Note: the PDK is modified. The flow below ran on ASAP7 with modified .lib files, in which the cells' delays, pin capacitances and power were randomly rescaled. The results are therefore not those of the original ASAP7. The other PDK files (.lef, .gds, wire RC) are unchanged.

$ cat src/rtl/mem_arbiter.sv
// Arbitrates one fixed-latency single-port SRAM between instruction fetch (IF) and load/store (MEM).
// Optional build macro MEM_ARB_RR_EN switches tie-breaking from fixed MEM priority to round robin.
module mem_arbiter #(
    parameter int BIT_NUMBER  = 32,
    parameter int WAIT_CYCLES = 3
) (
    input  logic                  clk,
    input  logic                  rst,
    input  logic                  if_req,
    input  logic [BIT_NUMBER-1:0] if_addr,
    output logic                  if_ready,
    output logic [BIT_NUMBER-1:0] if_rdata,
    output logic                  if_stall,
    input  logic                  mem_r_en,
    input  logic                  mem_w_en,
    input  logic [BIT_NUMBER-1:0] mem_addr,
    input  logic [BIT_NUMBER-1:0] mem_wdata,
    output logic                  mem_ready,
    output logic [BIT_NUMBER-1:0] mem_rdata,
    output logic                  mem_stall,
    output logic                  sram_cs,
    output logic                  sram_we,
    output logic [BIT_NUMBER-1:0] sram_addr,
    output logic [BIT_NUMBER-1:0] sram_wdata,
    input  logic [BIT_NUMBER-1:0] sram_rdata
);

    localparam logic [3:0] CNT_LOAD = 4'(WAIT_CYCLES - 1);
    localparam logic       REQ_IF   = 1'b0;
    localparam logic       REQ_MEM  = 1'b1;
`ifdef MEM_ARB_RR_EN
    localparam bit RR_ENABLE = 1'b1;
`else
    localparam bit RR_ENABLE = 1'b0;
`endif

    typedef enum logic [1:0] {
        S_IDLE   = 2'd0,
        S_ACCESS = 2'd1,
        S_DONE   = 2'd2
    } state_t;

    state_t                r_state;
    state_t                w_state_next;
    logic [3:0]            r_cnt;
    logic [3:0]            w_cnt_next;
    logic                  r_owner;
    logic                  r_last_grant;
    logic                  r_we;
    logic [BIT_NUMBER-1:0] r_addr;
    logic [BIT_NUMBER-1:0] r_wdata;

    logic w_mem_req;
    logic w_any_req;
    logic w_grant;
    logic w_winner;
    logic w_last_cycle;
    logic w_rr_pick;

    assign w_mem_req    = mem_r_en | mem_w_en;
    assign w_any_req    = w_mem_req | if_req;
    assign w_grant      = (r_state == S_IDLE) && w_any_req;
    assign w_last_cycle = (r_state == S_ACCESS) && (r_cnt == 4'd0);
    // Round robin hands a tie to whoever did not win last time.
    assign w_rr_pick    = ~r_last_grant;

    always_comb begin
        w_winner = REQ_IF;
        if (w_mem_req && if_req) begin
            w_winner = RR_ENABLE ? w_rr_pick : REQ_MEM;
        end else if (w_mem_req) begin
            w_winner = REQ_MEM;
        end
    end

    always_comb begin
        w_state_next = r_state;
        w_cnt_next   = r_cnt;
        case (r_state)
            S_IDLE: begin
                if (w_any_req) begin
                    w_state_next = S_ACCESS;
                    w_cnt_next   = CNT_LOAD;
                end
            end
            S_ACCESS: begin
                if (r_cnt != 4'd0) begin
                    w_cnt_next = r_cnt - 4'd1;
                end else begin
                    w_state_next = S_DONE;
                end
            end
            S_DONE:  w_state_next = S_IDLE;
            default: w_state_next = S_IDLE;
        endcase
    end

    always_ff @(posedge clk) begin
        if (rst) begin
            r_state <= S_IDLE;
            r_cnt   <= 4'd0;
        end else begin
            r_state <= w_state_next;
            r_cnt   <= w_cnt_next;
        end
    end

    // Transaction parameters are frozen at grant so later input changes cannot disturb the SRAM.
    always_ff @(posedge clk) begin
        if (rst) begin
            r_owner      <= REQ_IF;
            r_last_grant <= REQ_IF;
            r_we         <= 1'b0;
            r_addr       <= '0;
            r_wdata      <= '0;
        end else if (w_grant) begin
            r_owner      <= w_winner;
            r_last_grant <= w_winner;
            r_we         <= (w_winner == REQ_MEM) && mem_w_en;
            r_addr       <= (w_winner == REQ_MEM) ? mem_addr : if_addr;
            r_wdata      <= mem_wdata;
        end
    end

    // Index 0 serves IF, index 1 serves MEM.
    for (genvar gi = 0; gi < 2; gi++) begin : g_req
        logic                  r_ready;
        logic [BIT_NUMBER-1:0] r_rdata;
        logic                  w_mine;

        assign w_mine = w_last_cycle && (r_owner == 1'(gi));

        always_ff @(posedge clk) begin
            if (rst) begin
                r_ready <= 1'b0;
                r_rdata <= '0;
            end else begin
                r_ready <= w_mine;
                if (w_mine && !r_we) begin
                    r_rdata <= sram_rdata;
                end
            end
        end
    end

    assign sram_cs    = (r_state == S_ACCESS);
    assign sram_we    = sram_cs & r_we;
    assign sram_addr  = sram_cs ? r_addr : '0;
    assign sram_wdata = sram_we ? r_wdata : '0;

    assign if_ready   = g_req[0].r_ready;
    assign if_rdata   = g_req[0].r_rdata;
    assign mem_ready  = g_req[1].r_ready;
    assign mem_rdata  = g_req[1].r_rdata;
    assign if_stall   = if_req & ~if_ready;
    assign mem_stall  = w_mem_req & ~mem_ready;

endmodule

$ cat config.mk
export PLATFORM = asap7
export DESIGN_NAME = mem_arbiter
export DESIGN_NICKNAME = d
export VERILOG_FILES = /design/src/rtl/mem_arbiter.sv
export SDC_FILE = /design/constraint.sdc
export NUM_CORES = 1
export LEC_CHECK = 0
export BUFFER_PORTS_ARGS = -buffer_cell BUFx2_ASAP7_75t_R
export CORE_ASPECT_RATIO = 1.4
export CORE_UTILIZATION = 52
export CORNER = TC
export CTS_BUF_LIST = BUFx8_ASAP7_75t_R
export DETAILED_ROUTE_END_ITERATION = 16
export GPL_ROUTABILITY_DRIVEN = 0
export HOLD_SLACK_MARGIN = 12.0
export PLACE_DENSITY = 0.84
export SLEW_MARGIN = 15
export SYNTH_ARGS = -nofsm -noshare
export SYNTH_HDL_FRONTEND = slang
export SYNTH_SLANG_ARGS = --single-unit
export TC_NLDM_LIB_FILES = /design/modified/asap7sc7p5t_AO_RVT_TT_nldm_211120.lib /design/modified/asap7sc7p5t_INVBUF_RVT_TT_nldm_220122.lib /design/modified/asap7sc7p5t_OA_RVT_TT_nldm_211120.lib /design/modified/asap7sc7p5t_SIMPLE_RVT_TT_nldm_211120.lib /design/modified/asap7sc7p5t_SEQ_RVT_TT_nldm_220123.lib
$ cat constraint.sdc
# times in ps, capacitances in fF
create_clock -name clk -period 435 [get_ports clk]
set_input_delay 21.75 -clock clk [delete_from_list [all_inputs] [get_ports clk]]
set_output_delay 21.75 -clock clk [all_outputs]
set_load 1 [all_outputs]
$ cat asap7_excerpts/config.mk
# From asap7/config.mk (excerpt)
# A value set with ?= is a default, which the design's own settings replace.
export DONT_USE_CELLS          = *x1p*_ASAP7* *xp*_ASAP7*
export DONT_USE_CELLS          += SDF* ICG*
export IO_PLACER_H             ?= M4
export IO_PLACER_V             ?= M5
export MIN_ROUTING_LAYER       ?= M2
export MIN_CLK_ROUTING_LAYER   ?= M4
export MAX_ROUTING_LAYER       ?= M7
$ cat asap7_excerpts/tech.lef
# From asap7/lef/asap7_tech_1x_201209.lef (excerpt)
LAYER M2
  TYPE ROUTING ;
  DIRECTION HORIZONTAL ;
  WIDTH 0.018 ;
  PITCH 0.045 0.036 ;
END M2
LAYER M3
  TYPE ROUTING ;
  DIRECTION VERTICAL ;
  PITCH 0.036 ;
  WIDTH 0.018 ;
END M3
LAYER M4
  TYPE ROUTING ;
  DIRECTION HORIZONTAL ;
  PITCH 0.048 ;
  WIDTH 0.024 ;
END M4
LAYER M5
  TYPE ROUTING ;
  DIRECTION VERTICAL ;
  PITCH 0.048 ;
  WIDTH 0.024 ;
END M5
LAYER M6
  TYPE ROUTING ;
  DIRECTION HORIZONTAL ;
  PITCH 0.064 ;
  WIDTH 0.032 ;
END M6
LAYER M7
  TYPE ROUTING ;
  DIRECTION VERTICAL ;
  PITCH 0.064 ;
  WIDTH 0.032 ;
  TYPE ROUTING ;
  DIRECTION VERTICAL ;
END M7
# From asap7/lef/asap7sc7p5t_28_R_1x_220121a.lef (excerpt)
SITE asap7sc7p5t
  CLASS CORE ;
  SIZE 0.054 BY 0.270 ;
END asap7sc7p5t
$ cat asap7_excerpts/setRC.tcl
# From asap7/setRC.tcl (excerpt)
# kohm/um and fF/um, for estimates until the routed wires are extracted.
set_layer_rc -layer M2 -resistance 4.62311E-02 -capacitance 1.84542E-01
set_layer_rc -layer M3 -resistance 3.63251E-02 -capacitance 1.53955E-01
set_layer_rc -layer M4 -resistance 2.03083E-02 -capacitance 1.89434E-01
set_layer_rc -layer M5 -resistance 1.93005E-02 -capacitance 1.71593E-01
set_layer_rc -layer M6 -resistance 1.18619E-02 -capacitance 1.76146E-01
set_layer_rc -layer M7 -resistance 1.25311E-02 -capacitance 1.47030E-01
set_wire_rc -signal -resistance 3.23151E-02 -capacitance 1.73323E-01
set_wire_rc -clock -resistance 5.13971E-02 -capacitance 1.44549E-01
$ cat asap7_excerpts/modified/cells.lib
/* modified .lib (not the original values) */
/* Excerpt of the modified library that the flow read. Cells: for some kinds of gate, the type with
   the most instances after synthesis of the first run. Some cells of the worst setup path after
   layout of the first run are included. Delay tables are given for some arcs of that path, cut to
   the rows and columns near its slews and loads. Of an arc's conditions, only those that set its
   delay on the path are kept. Further tables are examples, with their first few index points only.
   All files have the units and conditions of the first. Other cells, attributes and tables are
   omitted. */
/* /design/modified/asap7sc7p5t_AO_RVT_TT_nldm_211120.lib (modified) */
library (asap7sc7p5t_AO_RVT_TT_nldm_211120) {
  delay_model : table_lookup;
  capacitive_load_unit (1,ff);
  leakage_power_unit : "1pW";
  time_unit : "1ps";
  voltage_unit : "1V";
  input_threshold_pct_fall : 50;
  input_threshold_pct_rise : 50;
  nom_voltage : 0.7;
  output_threshold_pct_fall : 50;
  output_threshold_pct_rise : 50;
  slew_lower_threshold_pct_fall : 10;
  slew_lower_threshold_pct_rise : 10;
  slew_upper_threshold_pct_fall : 90;
  slew_upper_threshold_pct_rise : 90;
  lu_table_template (delay_template_7x7_x1) {
    variable_1 : input_net_transition;
    variable_2 : total_output_net_capacitance;
  }
  cell (AO21x1_ASAP7_75t_R) {
    area : 0.08748;
    leakage_power () {
      value : 336.092;
    }
    pin (Y) {
      direction : output;
      function : "(A1 * A2) + (B)";
      max_capacitance : 46.08;
      timing () {
        related_pin : "A1";
        timing_sense : positive_unate;
        timing_type : combinational;
        cell_rise (delay_template_7x7_x1) {
          index_1 ("5, 10, 20");
          index_2 ("0.72, 1.44, 2.88");
          values ( \
            "22.5502, 26.9762, 35.0188", \
            "24.0486, 28.4725, 36.5076", \
            "26.8009, 31.2295, 39.281" \
          );
        }
      }
    }
    pin (A1) {
      direction : input;
      capacitance : 0.600507;
    }
    pin (A2) {
      direction : input;
      capacitance : 0.615622;
    }
    pin (B) {
      direction : input;
      capacitance : 0.616396;
    }
  }
}
/* /design/modified/asap7sc7p5t_INVBUF_RVT_TT_nldm_220122.lib (modified) */
library (asap7sc7p5t_INVBUF_RVT_TT_nldm_211120) {
  lu_table_template (delay_template_7x7_x1) {
    variable_1 : input_net_transition;
    variable_2 : total_output_net_capacitance;
  }
  cell (BUFx24_ASAP7_75t_R) {
    area : 0.4374;
    pin (Y) {
      direction : output;
      function : "A";
      max_capacitance : 1474.56;
      timing () {
        related_pin : "A";
        timing_sense : positive_unate;
        timing_type : combinational;
        cell_fall (delay_template_7x7_x1) {
          index_1 ("40, 80, 160");
          index_2 ("23.04, 46.08, 92.16, 184.32");
          values ( \
            "44.8257, 50.58, 60.5583, 78.8656", \
            "57.6615, 63.6291, 73.7311, 92.2426", \
            "75.6925, 82.1085, 92.6513, 111.443" \
          );
        }
      }
    }
    pin (A) {
      direction : input;
      capacitance : 2.96133;
    }
  }
  cell (BUFx2_ASAP7_75t_R) {
    area : 0.0729;
    leakage_power () {
      value : 203.275;
    }
    pin (Y) {
      direction : output;
      function : "A";
      max_capacitance : 92.16;
    }
    pin (A) {
      direction : input;
      capacitance : 0.673192;
    }
  }
  cell (INVx1_ASAP7_75t_R) {
    area : 0.04374;
    leakage_power () {
      value : 106.41;
    }
    pin (Y) {
      direction : output;
      function : "!A";
      max_capacitance : 46.08;
      timing () {
        related_pin : "A";
        timing_sense : negative_unate;
        timing_type : combinational;
        cell_rise (delay_template_7x7_x1) {
          index_1 ("5, 10, 20");
          index_2 ("0.72, 1.44");
          values ( \
            "6.35458, 9.05395", \
            "8.00341, 10.6866", \
            "10.6657, 14.0471" \
          );
        }
      }
    }
    pin (A) {
      direction : input;
      capacitance : 0.787309;
    }
  }
}
/* /design/modified/asap7sc7p5t_OA_RVT_TT_nldm_211120.lib (modified) */
library (asap7sc7p5t_OA_RVT_TT_nldm_211120) {
  lu_table_template (delay_template_7x7_x1) {
    variable_1 : input_net_transition;
    variable_2 : total_output_net_capacitance;
  }
  power_lut_template (power_template_7x7_x1) {
    variable_1 : input_transition_time;
    variable_2 : total_output_net_capacitance;
  }
  cell (OA211x2_ASAP7_75t_R) {
    area : 0.11664;
    leakage_power () {
      value : 446.818;
    }
    pin (Y) {
      direction : output;
      function : "(A1 * B * C) + (A2 * B * C)";
      max_capacitance : 92.16;
      timing () {
        related_pin : "B";
        timing_sense : positive_unate;
        timing_type : combinational;
        when : "(A1 * !A2 * C)";
        cell_rise (delay_template_7x7_x1) {
          index_1 ("20, 40, 80");
          index_2 ("1.44, 2.88");
          values ( \
            "45.8271, 52.0371", \
            "52.9128, 59.0084", \
            "62.8896, 69.2942" \
          );
        }
      }
      internal_power () {
        related_pin : "C";
        when : "(!A1 * A2 * B)";
        rise_power (power_template_7x7_x1) {
          index_1 ("5, 10");
          index_2 ("1.44, 2.88");
          values ( \
            "0.167855, 0.173368", \
            "0.166097, 0.171735" \
          );
        }
      }
    }
    pin (A1) {
      direction : input;
      capacitance : 0.590591;
    }
    pin (A2) {
      direction : input;
      capacitance : 0.625459;
    }
    pin (B) {
      direction : input;
      capacitance : 0.476513;
    }
    pin (C) {
      direction : input;
      capacitance : 0.489389;
    }
  }
  cell (OAI21x1_ASAP7_75t_R) {
    area : 0.11664;
    pin (Y) {
      direction : output;
      function : "(!A1 * !A2) + (!B)";
      max_capacitance : 46.08;
      timing () {
        related_pin : "B";
        timing_sense : negative_unate;
        timing_type : combinational;
        when : "(!A1 * A2)";
        cell_fall (delay_template_7x7_x1) {
          index_1 ("20, 40, 80");
          index_2 ("2.88, 5.76, 11.52");
          values ( \
            "29.0595, 41.3484, 66.127", \
            "37.5938, 51.5768, 76.1669", \
            "49.4736, 67.7762, 96.162" \
          );
        }
      }
    }
    pin (A1) {
      direction : input;
      capacitance : 1.346;
    }
    pin (A2) {
      direction : input;
      capacitance : 1.15252;
    }
    pin (B) {
      direction : input;
      capacitance : 1.51333;
    }
  }
}
/* /design/modified/asap7sc7p5t_SIMPLE_RVT_TT_nldm_211120.lib (modified) */
library (asap7sc7p5t_SIMPLE_RVT_TT_nldm_211120) {
  lu_table_template (delay_template_7x7_x1) {
    variable_1 : input_net_transition;
    variable_2 : total_output_net_capacitance;
  }
  power_lut_template (power_template_7x7_x1) {
    variable_1 : input_transition_time;
    variable_2 : total_output_net_capacitance;
  }
  cell (AND2x2_ASAP7_75t_R) {
    area : 0.08748;
    leakage_power () {
      value : 416.405;
    }
    pin (Y) {
      direction : output;
      function : "(A * B)";
      max_capacitance : 92.16;
      timing () {
        related_pin : "B";
        timing_sense : positive_unate;
        timing_type : combinational;
        cell_rise (delay_template_7x7_x1) {
          index_1 ("40, 80");
          index_2 ("1.44, 2.88, 5.76, 11.52");
          values ( \
            "42.611, 47.9638, 57.2516, 74.348", \
            "52.4509, 57.862, 67.2209, 84.5103" \
          );
        }
      }
    }
    pin (A) {
      direction : input;
      capacitance : 0.555825;
    }
    pin (B) {
      direction : input;
      capacitance : 0.60527;
    }
  }
  cell (NAND2x1_ASAP7_75t_R) {
    area : 0.08748;
    leakage_power () {
      value : 119.519;
    }
    pin (Y) {
      direction : output;
      function : "(!A) + (!B)";
      max_capacitance : 46.08;
      timing () {
        related_pin : "B";
        timing_sense : negative_unate;
        timing_type : combinational;
        cell_rise (delay_template_7x7_x1) {
          index_1 ("160, 320");
          index_2 ("0.72, 1.44");
          values ( \
            "37.1808, 46.9435", \
            "52.749, 65.4554" \
          );
        }
      }
    }
    pin (A) {
      direction : input;
      capacitance : 0.930772;
    }
    pin (B) {
      direction : input;
      capacitance : 0.930911;
    }
  }
  cell (NOR2x1_ASAP7_75t_R) {
    area : 0.08748;
    leakage_power () {
      value : 209.26;
    }
    pin (Y) {
      direction : output;
      function : "(!A * !B)";
      max_capacitance : 46.08;
      timing () {
        related_pin : "A";
        timing_sense : negative_unate;
        timing_type : combinational;
        cell_rise (delay_template_7x7_x1) {
          index_1 ("5, 10, 20");
          index_2 ("0.72, 1.44");
          values ( \
            "9.11622, 11.872", \
            "10.5931, 13.3707", \
            "12.938, 16.0287" \
          );
        }
      }
      internal_power () {
        related_pin : "B";
        rise_power (power_template_7x7_x1) {
          index_1 ("5, 10");
          index_2 ("0.72, 1.44");
          values ( \
            "0.234923, 0.239528", \
            "0.227475, 0.23456" \
          );
        }
      }
    }
    pin (A) {
      direction : input;
      capacitance : 1.22166;
    }
    pin (B) {
      direction : input;
      capacitance : 1.24096;
    }
  }
  cell (OR2x2_ASAP7_75t_R) {
    area : 0.08748;
    leakage_power () {
      value : 246.305;
    }
    pin (Y) {
      direction : output;
      function : "(A) + (B)";
      max_capacitance : 92.16;
      timing () {
        related_pin : "A";
        timing_sense : positive_unate;
        timing_type : combinational;
        cell_rise (delay_template_7x7_x1) {
          index_1 ("5, 10");
          index_2 ("1.44, 2.88, 5.76");
          values ( \
            "21.1198, 24.9709, 31.8599", \
            "23.1336, 27.0028, 33.895" \
          );
        }
      }
    }
    pin (A) {
      direction : input;
      capacitance : 0.668866;
    }
    pin (B) {
      direction : input;
      capacitance : 0.687408;
    }
  }
  cell (XOR2x2_ASAP7_75t_R) {
    area : 0.16038;
    leakage_power () {
      value : 440.303;
    }
    pin (Y) {
      direction : output;
      function : "(A * !B) + (!A * B)";
      max_capacitance : 92.16;
      timing () {
        related_pin : "A";
        timing_sense : positive_unate;
        timing_type : combinational;
        when : "!B";
        cell_rise (delay_template_7x7_x1) {
          index_1 ("5, 10");
          index_2 ("1.44, 2.88");
          values ( \
            "21.2775, 24.8861", \
            "22.3918, 25.9979" \
          );
        }
      }
    }
    pin (A) {
      direction : input;
      capacitance : 1.15105;
    }
    pin (B) {
      direction : input;
      capacitance : 1.21504;
    }
  }
}
/* /design/modified/asap7sc7p5t_SEQ_RVT_TT_nldm_220123.lib (modified) */
library (asap7sc7p5t_SEQ_RVT_TT_nldm_220123) {
  lu_table_template (delay_template_7x7) {
    variable_1 : input_net_transition;
    variable_2 : total_output_net_capacitance;
  }
  power_lut_template (passive_power_template_7x1) {
    variable_1 : input_transition_time;
  }
  cell (DFFHQNx1_ASAP7_75t_R) {
    area : 0.2916;
    leakage_power () {
      value : 480.15;
    }
    pin (QN) {
      direction : output;
      function : "IQN";
      max_capacitance : 46.08;
      timing () {
        related_pin : "CLK";
        timing_sense : non_unate;
        timing_type : rising_edge;
        cell_rise (delay_template_7x7) {
          index_1 ("10, 20, 40, 80");
          index_2 ("2.88, 5.76");
          values ( \
            "100.127, 121.816", \
            "105.439, 127.129", \
            "114.255, 135.939", \
            "126.371, 148.061" \
          );
        }
      }
    }
    pin (CLK) {
      direction : input;
      capacitance : 0.598167;
      internal_power () {
        when : "(!D * !QN)";
        fall_power (passive_power_template_7x1) {
          index_1 ("5, 10");
          values ( \
            "0.516453, 0.513365" \
          );
        }
      }
    }
    pin (D) {
      direction : input;
      capacitance : 0.704116;
    }
    ff (IQN,IQNN) {
      clocked_on : "CLK";
      next_state : "!D";
    }
  }
}
# results with the modified .lib
The excerpt's cells in the synthesized netlist of the first run.
Instances and area: DFFHQNx1 (count 138, area of all instances 40.241 um^2); OA211x2 (count 130, area of all instances 15.163 um^2); INVx1 (count 74, area of all instances 3.237 um^2); NOR2x1 (count 68, area of all instances 5.949 um^2); NAND2x1 (count 67, area of all instances 5.861 um^2); OR2x2 (count 63, area of all instances 5.511 um^2); BUFx2 (count 42, area of all instances 3.062 um^2); AND2x2 (count 40, area of all instances 3.499 um^2); AO21x1 (count 34, area of all instances 2.974 um^2); OAI21x1 (count 2, area of all instances 0.233 um^2); XOR2x2 (count 1, area of all instances 0.160 um^2); types not in the excerpt (15) (count 30, area of all instances 3.922 um^2); all cells (count 689, area of all instances 89.813 um^2).

Worst setup path after layout of the first run, arc by arc. Loads are pin plus wire capacitance. Wire resistance can move a delay away from a plain table lookup.

Kind: register -> register. Launch clock arrival: 76.3 ps.

Arcs: DFFHQNx1 (arc CLK -> QN, edge in and out rise -> rise, input wire delay 0.0 ps, input slew 22.3 ps, output load 3.72 fF, cell delay 112.7 ps); AND2x2 (arc B -> Y, edge in and out rise -> rise, input wire delay 0.1 ps, input slew 73.2 ps, output load 3.46 fF, cell delay 58.0 ps); OAI21x1 (arc B -> Y, edge in and out rise -> fall, input wire delay 0.3 ps, input slew 32.2 ps, output load 4.67 fF, cell delay 42.3 ps); BUFx24 (arc A -> Y, edge in and out fall -> fall, input wire delay 0.5 ps, input slew 57.4 ps, output load 81.39 fF, cell delay 49.8 ps); NAND2x1 (arc B -> Y, edge in and out fall -> rise, input wire delay 51.4 ps, input slew 166.2 ps, output load 1.22 fF, cell delay 44.5 ps); OA211x2 (arc B -> Y, edge in and out rise -> rise, input wire delay 0.2 ps, input slew 48.6 ps, output load 1.34 fF, cell delay 54.6 ps).

Arrival time: 490.9 ps. Data required time: 488.9 ps. Slack: -2.0 ps.

# results with the modified .lib
==> results.ini, run 1 <==
[routing]
vias=7793
first_pass_iters=4
drt_iter0_markers=142
route.m3.wl_um=1140
wl_m4_um=311
wl_um=2280
drtAntennaViolNets=0
detail_route.wl_per_cell_um=1.85
drc=0
routed_via_density=6.34
m2_length_um=711

[power_and_ir_drop]
powerDensity_nw_per_um2=9180
p_seq_share_pct=37.2
p_clk_share_pct=34.6
finalPower_mw=1.17
pwr-share-comb_pct=28.2
swShare_pct=32.4
power.switching_mw=0.378
p_leak_nw=236
power.internal_mw=0.789
vdd_drop_max_mv=6.03

[clock_tree]
tritoncts=done
clock_path_buffers=2
clk_latency_ps=76
numClockSinks=138
cts-root-buf=BUFx8
postCtsResizedCells=0
htreeDepth=4
path_clk_slew_ps=22
cts_inserted_buffers=17

[cells_and_area]
fillCellCount=770
layout_common_cells=BUFx2 (430), DFFHQNx1 (138), OA211x2 (130), INVx1 (73), NOR2x1 (68)
drive_gt1_share_pct=64.9
layout.nets=1235
antenna_cells=0
area_growth_pct=41.6
final_common_cell=BUFx2

[grt]
track_usage_pct=12.0
first_global_vias=7601
m3_usage_pct=25.2
grt-busiest-layer=M3
grt.overflow.total=0
grt_max_degree=92
use_m2_pct=23.6
use_m4_pct=6.17
grt_pass1_wl_um=3580

[sta]
finalSetupTns_ps=-2.04
period_needed_ps=437
fmax_ghz=2.29
relSlewSlack_pct=27.1
fin_ws_ps=-2.04
setup_viol=1
slew_violations=0
whs_ps=14.9
rsz0062_at_grt=false
post-route-period-util_pct=100
hold_viol=0
worstMarginPinSlew_ps=233
skew_ps=6.04

[floorplan]
die_width_um=13.1
die_h_um=17.6
core_area_um2=170
die-area_um2=230
start_util_pct=52.7
ios=267
core.rowCount=57

[logic_synthesis]
synth_nets=822
seq_area_frac_synth_pct=44.8
synth-adder-area-share_pct=0
synth_compound_area_share_pct=21.1
synthSimpleGateAreaFrac_pct=25.4
ys_ff_latch=138
syn_area_per_cell_um2=0.130
synthCells=689
synth_top_cells_by_area=DFFHQNx1 (45%), OA211x2 (17%), NOR2x1 (6.6%)
synth_top_area_cell=DFFHQNx1
synth_top_area_share_pct=44.8
ys_warn_count=1
synth_comb_area_leader=simple AND/OR/NAND/NOR gates
synth_area_um2=89.8
yosys.area_share.xor_xnor_pct=0.179
netlist-cell-type-count=26

[critical_path]
worstPathArrival_ps=491
crit_type=reg2reg
start_kind=flip-flop
slowest_delay_ps=113
crit_chain=AND2x2 -> OAI21x1 -> BUFx24 -> NAND2x1 -> OA211x2
cp_slowest_cell=DFFHQNx1
worstPathMaxFanout=91
end_kind=flip-flop
cp.required_ps=489
worst-path-buf-inv=1
path_delay_family=flip-flops

[place]
portBuffers=266
place_hpwl_um=1490

[status]
status=finished, violations left
violations=setup timing

[job]
maxCapViolations=0

[min_path]
worstHoldPathType=in2reg

## timing repair
item / in CTS / in global routing
setup buffers: 0 / 0
endpoints found under the setup margin: 0 / 0
endpoints found under the hold margin: 123 / 6
hold buffers: 158 / 6
## cells in the mapped netlist
library cell and number:
AO21x1 34, AND4x2 3, OR2x4 2, DFFHQNx1 138, BUFx2 42, OR2x2 63
OA211x2 130, AND4x1 1, AO32x1 1, XOR2x2 1, AND2x2 40, BUFx6f 6
OA21x2 1, AND5x1 1, INVx1 74, AOI21x1 1, OAI21x1 2, NAND2x1 67
OR3x1 1, AOI221x1 1, OR4x1 2, NAND3x1 1, BUFx3 6, NAND2x2 1
AND5x2 2, NOR2x1 68
## metal layers
| layer | share of wire (%) | vias to the layer above |
|---|---|---|
| M2 | 31 | 3938 |
| M5 | 5.0 | 0 |
| M4 | 14 | 144 |
| M6 | 0 | 0 |
| M7 | 0 | - |
| M3 | 50 | 608 |
| M1 | - | 3103 |
## metrics by stage
| stage | utilization, % | worst slack [ps] | instances | instance area, um^2 |
|---|---|---|---|---|
| after floorplan | - | 29.3 | 689 | 89.8 |
| after global placement | 64.7 | 47.5 | 1033 | 110 |
| after detailed placement | 64.7 | 41.4 | 1033 | 110 |
| after CTS | 74.4 | 31.5 | 1223 | 127 |
| after global routing | 74.7 | 0.0310 | 1229 | 127 |
| final | 74.7 | -2.04 | 1229 | 127 |
## power groups by stage
stage	clock, mW	combinational [mW]	sequential (mW)
after floorplan	0	0.214	0.447
after global placement	0	0.289	0.447
final	0.404	0.330	0.434
after detailed placement	0	0.292	0.448
after global routing	0.418	0.344	0.436
after CTS	0.407	0.325	0.434
## registers in the layout, summed over array words and instances, names as in the netlist
| signal | cells |
|---|---|
| if_rdata | 32 |
| if_ready | 1 |
| mem_rdata | 32 |
| mem_ready | 1 |
| r_addr | 32 |
| r_cnt | 4 |
| r_owner | 1 |
| r_state | 2 |
| r_wdata | 32 |
| r_we | 1 |
## layout make-up
| class | instances | area [um^2] | share of cell area [%] |
|---|---|---|---|
| Clock buffer | 18 | 3.15 | 2.48 |
| Timing Repair Buffer | 448 | 33.5 | 26.3 |
| Inverter | 74 | 3.25 | 2.56 |
| Multi-Input combinational cell | 423 | 41.9 | 32.9 |
| Clock inverter | 14 | 1.84 | 1.44 |
| Sequential cell | 138 | 40.2 | 31.6 |
| Tap cell | 114 | 3.32 | 2.61 |
## cell families after synthesis
group | after synthesis
XOR/XNOR | 1
AO/OA/AOI/OAI | 170
flip-flops | 138
buffers and inverters | 128
AND/OR/NAND/NOR | 252
## worst min-delay path: cells and delay by family
family | cells | cell delay, ps
compound gates | 2 | 74
buf+inv | 1 | 16
## path summary, 6_finish.rpt
path                startpoint     endpoint  slack, ps  depth (start not counted)
setup / recovery    r_state[0]  r_wdata[12]         -2                          5
hold / removal    mem_addr[21]   r_addr[21]         15                          3
setup reg to reg    r_state[0]  r_wdata[12]         -2                          5
hold reg to reg        r_owner     if_ready        122                          1
No activity file was read; power rests on OpenSTA's default activity.
==> inputs of run 2 (changes only) <==
Settings changed: RECOVER_POWER set to 100.
# results with the modified .lib
==> results.ini, run 2 (synthesis gave the netlist of run 1 again) <==
[status]
status=finished clean

[clock_tree]
clock_path_buffers=2  ; unchanged
cts-root-buf=BUFx8
path_clk_slew_ps=22  ; about the same
htreeDepth=4  ; unchanged
cts_inserted_buffers=17  ; unchanged
postCtsResizedCells=0  ; unchanged
tritoncts=done
numClockSinks=138  ; unchanged
clk_latency_ps=76  ; about the same

[place]
place_hpwl_um=1490  ; unchanged
place_area_um2=110  ; unchanged
dp_slack_ps=41.4  ; unchanged
portBuffers=266  ; unchanged

[power_and_ir_drop]
finalPower_mw=1.17  ; -0.14%
vdd_drop_max_mv=6.03  ; about the same
p_clk_share_pct=34.7  ; about the same
swShare_pct=32.4  ; about the same
p_leak_nw=235  ; -0.34%
pwr-share-comb_pct=28.1  ; about the same
power.internal_mw=0.788  ; -0.14%
power.switching_mw=0.378  ; -0.16%
p_seq_share_pct=37.2  ; about the same
powerDensity_nw_per_um2=9190  ; +0.12%

[floorplan]
core_area_um2=170  ; unchanged
die_h_um=17.6  ; unchanged
core.rowCount=57  ; unchanged
die-area_um2=230  ; unchanged
start_util_pct=52.7  ; unchanged
die_width_um=13.1  ; unchanged
ios=267  ; unchanged

[grt]
track_usage_pct=12.0  ; unchanged
grt.overflow.total=0  ; unchanged
first_global_vias=7601  ; unchanged
grt_max_degree=92  ; unchanged
grt_pass1_wl_um=3580  ; unchanged

[min_path]
worstHoldPathType=in2reg
min_path_cells=3  ; unchanged

[critical_path]
cp_slowest_cell=DFFHQNx1
start_kind=flip-flop
crit_type=reg2reg
crit_chain=AND2x2 -> OAI21x1 -> BUFx24 -> NAND2x1 -> OA211x2
cp.depth=5  ; unchanged
path_delay_family=flip-flops
cp.required_ps=489  ; about the same
worstPathMaxFanout=91  ; unchanged
worstPathArrival_ps=487  ; -4 ps
worst-path-buf-inv=1  ; unchanged
end_kind=flip-flop
reg2reg_depth=5  ; unchanged
slowest_delay_ps=113  ; about the same

[sta]
fmax_ghz=2.31  ; +0.97%
relSlewSlack_pct=25.5  ; -1.5 points
slew_violations=0  ; unchanged
period_needed_ps=433  ; -4.18 ps
hold_viol=0  ; unchanged
finalSetupTns_ps=0  ; +2.04 ps
rsz0062_at_grt=false
skew_ps=6.08  ; +0.0408 ps
worstMarginPinSlew_ps=238  ; +4.90 ps
setup_viol=0  ; -1
post-route-period-util_pct=99.5  ; -0.96 points
fin_ws_ps=2.15  ; +4.18 ps

[cells_and_area]
area_growth_pct=41.2
final_common_cell=BUFx2
final_area_um2=127  ; -0.26%
drive_gt1_share_pct=64.7  ; -0.27 points
layout.nets=1235  ; unchanged
layout_common_cells=BUFx2 (432), DFFHQNx1 (138), OA211x2 (130), INVx1 (73)
utilization_pct=74.5  ; -0.20 points
antenna_cells=0  ; unchanged

[routing]
wl_m4_um=311  ; unchanged
drtAntennaViolNets=0  ; unchanged
vias=7764  ; -0.37%
wl_um=2270  ; about the same
drc=0  ; unchanged
drt_iter0_markers=153  ; +7.7%
detail_route.wl_per_cell_um=1.85  ; about the same
m2_length_um=708  ; -0.42%
routed_via_density=6.32  ; -0.37%
route.m3.wl_um=1140  ; +0.62%
first_pass_iters=4  ; unchanged

[job]
maxCapViolations=0  ; unchanged

run 2: power by group through the flow:
stage / Sequential, mW / Clock, mW / Combinational (mW)
floorplan: 0.447 / 0 / 0.214
global placement: 0.447 / 0 / 0.289
detailed placement: 0.448 / 0 / 0.292
CTS: 0.434 / 0.407 / 0.325
global route: 0.436 / 0.418 / 0.342
finish: 0.434 / 0.404 / 0.328
run 2: path summary, 6_finish.rpt:
kind | to | slack (ps) | startpoint
max | r_wdata[12] | 2 | r_state[0]
min | r_addr[21] | 15 | mem_addr[21]
max reg2reg | r_wdata[12] | 2 | r_state[0]
min reg2reg | if_ready | 122 | r_owner
run 2: area by class of cell:
class / instances / area, um^2
multi-input cells: 423 / 41.6
clock inverters: 14 / 1.84
fillers: 775 / 43.5
clock buffers: 18 / 3.15
repair buffers: 448 / 33.4
flip-flops and latches: 138 / 40.2
inverters: 74 / 3.25
well taps: 114 / 3.32
run 2: through the flow:
step	cells	hold slack (ps)
after floorplan	689	45.3
after global placement	1033	52.0
after detailed placement	1033	51.6
after CTS	1223	12.1
after global routing	1229	12.4
final	1229	15.1
run 2: worst register-to-register path, delay by kind of cell, from the launching register on:
family	cells	stage delay [ps]
AO/OA/AOI/OAI	2	97
AND/OR/NAND/NOR	2	150
buffers and inverters	1	50
flip-flops	1	113
run 2: timing repair:
item / CTS / global route
endpoints found under the setup margin: 0 / 0
hold buffers: 158 / 6
setup buffers: 0 / 0
endpoints found under the hold margin: 123 / 6
run 2: metal layers:
layer	part of all wire [%]	GRT usage [%]
M7	0	0
M6	0	0
M5	4.8	3.74
M4	14	6.17
M3	50	25.2
M2	31	23.6
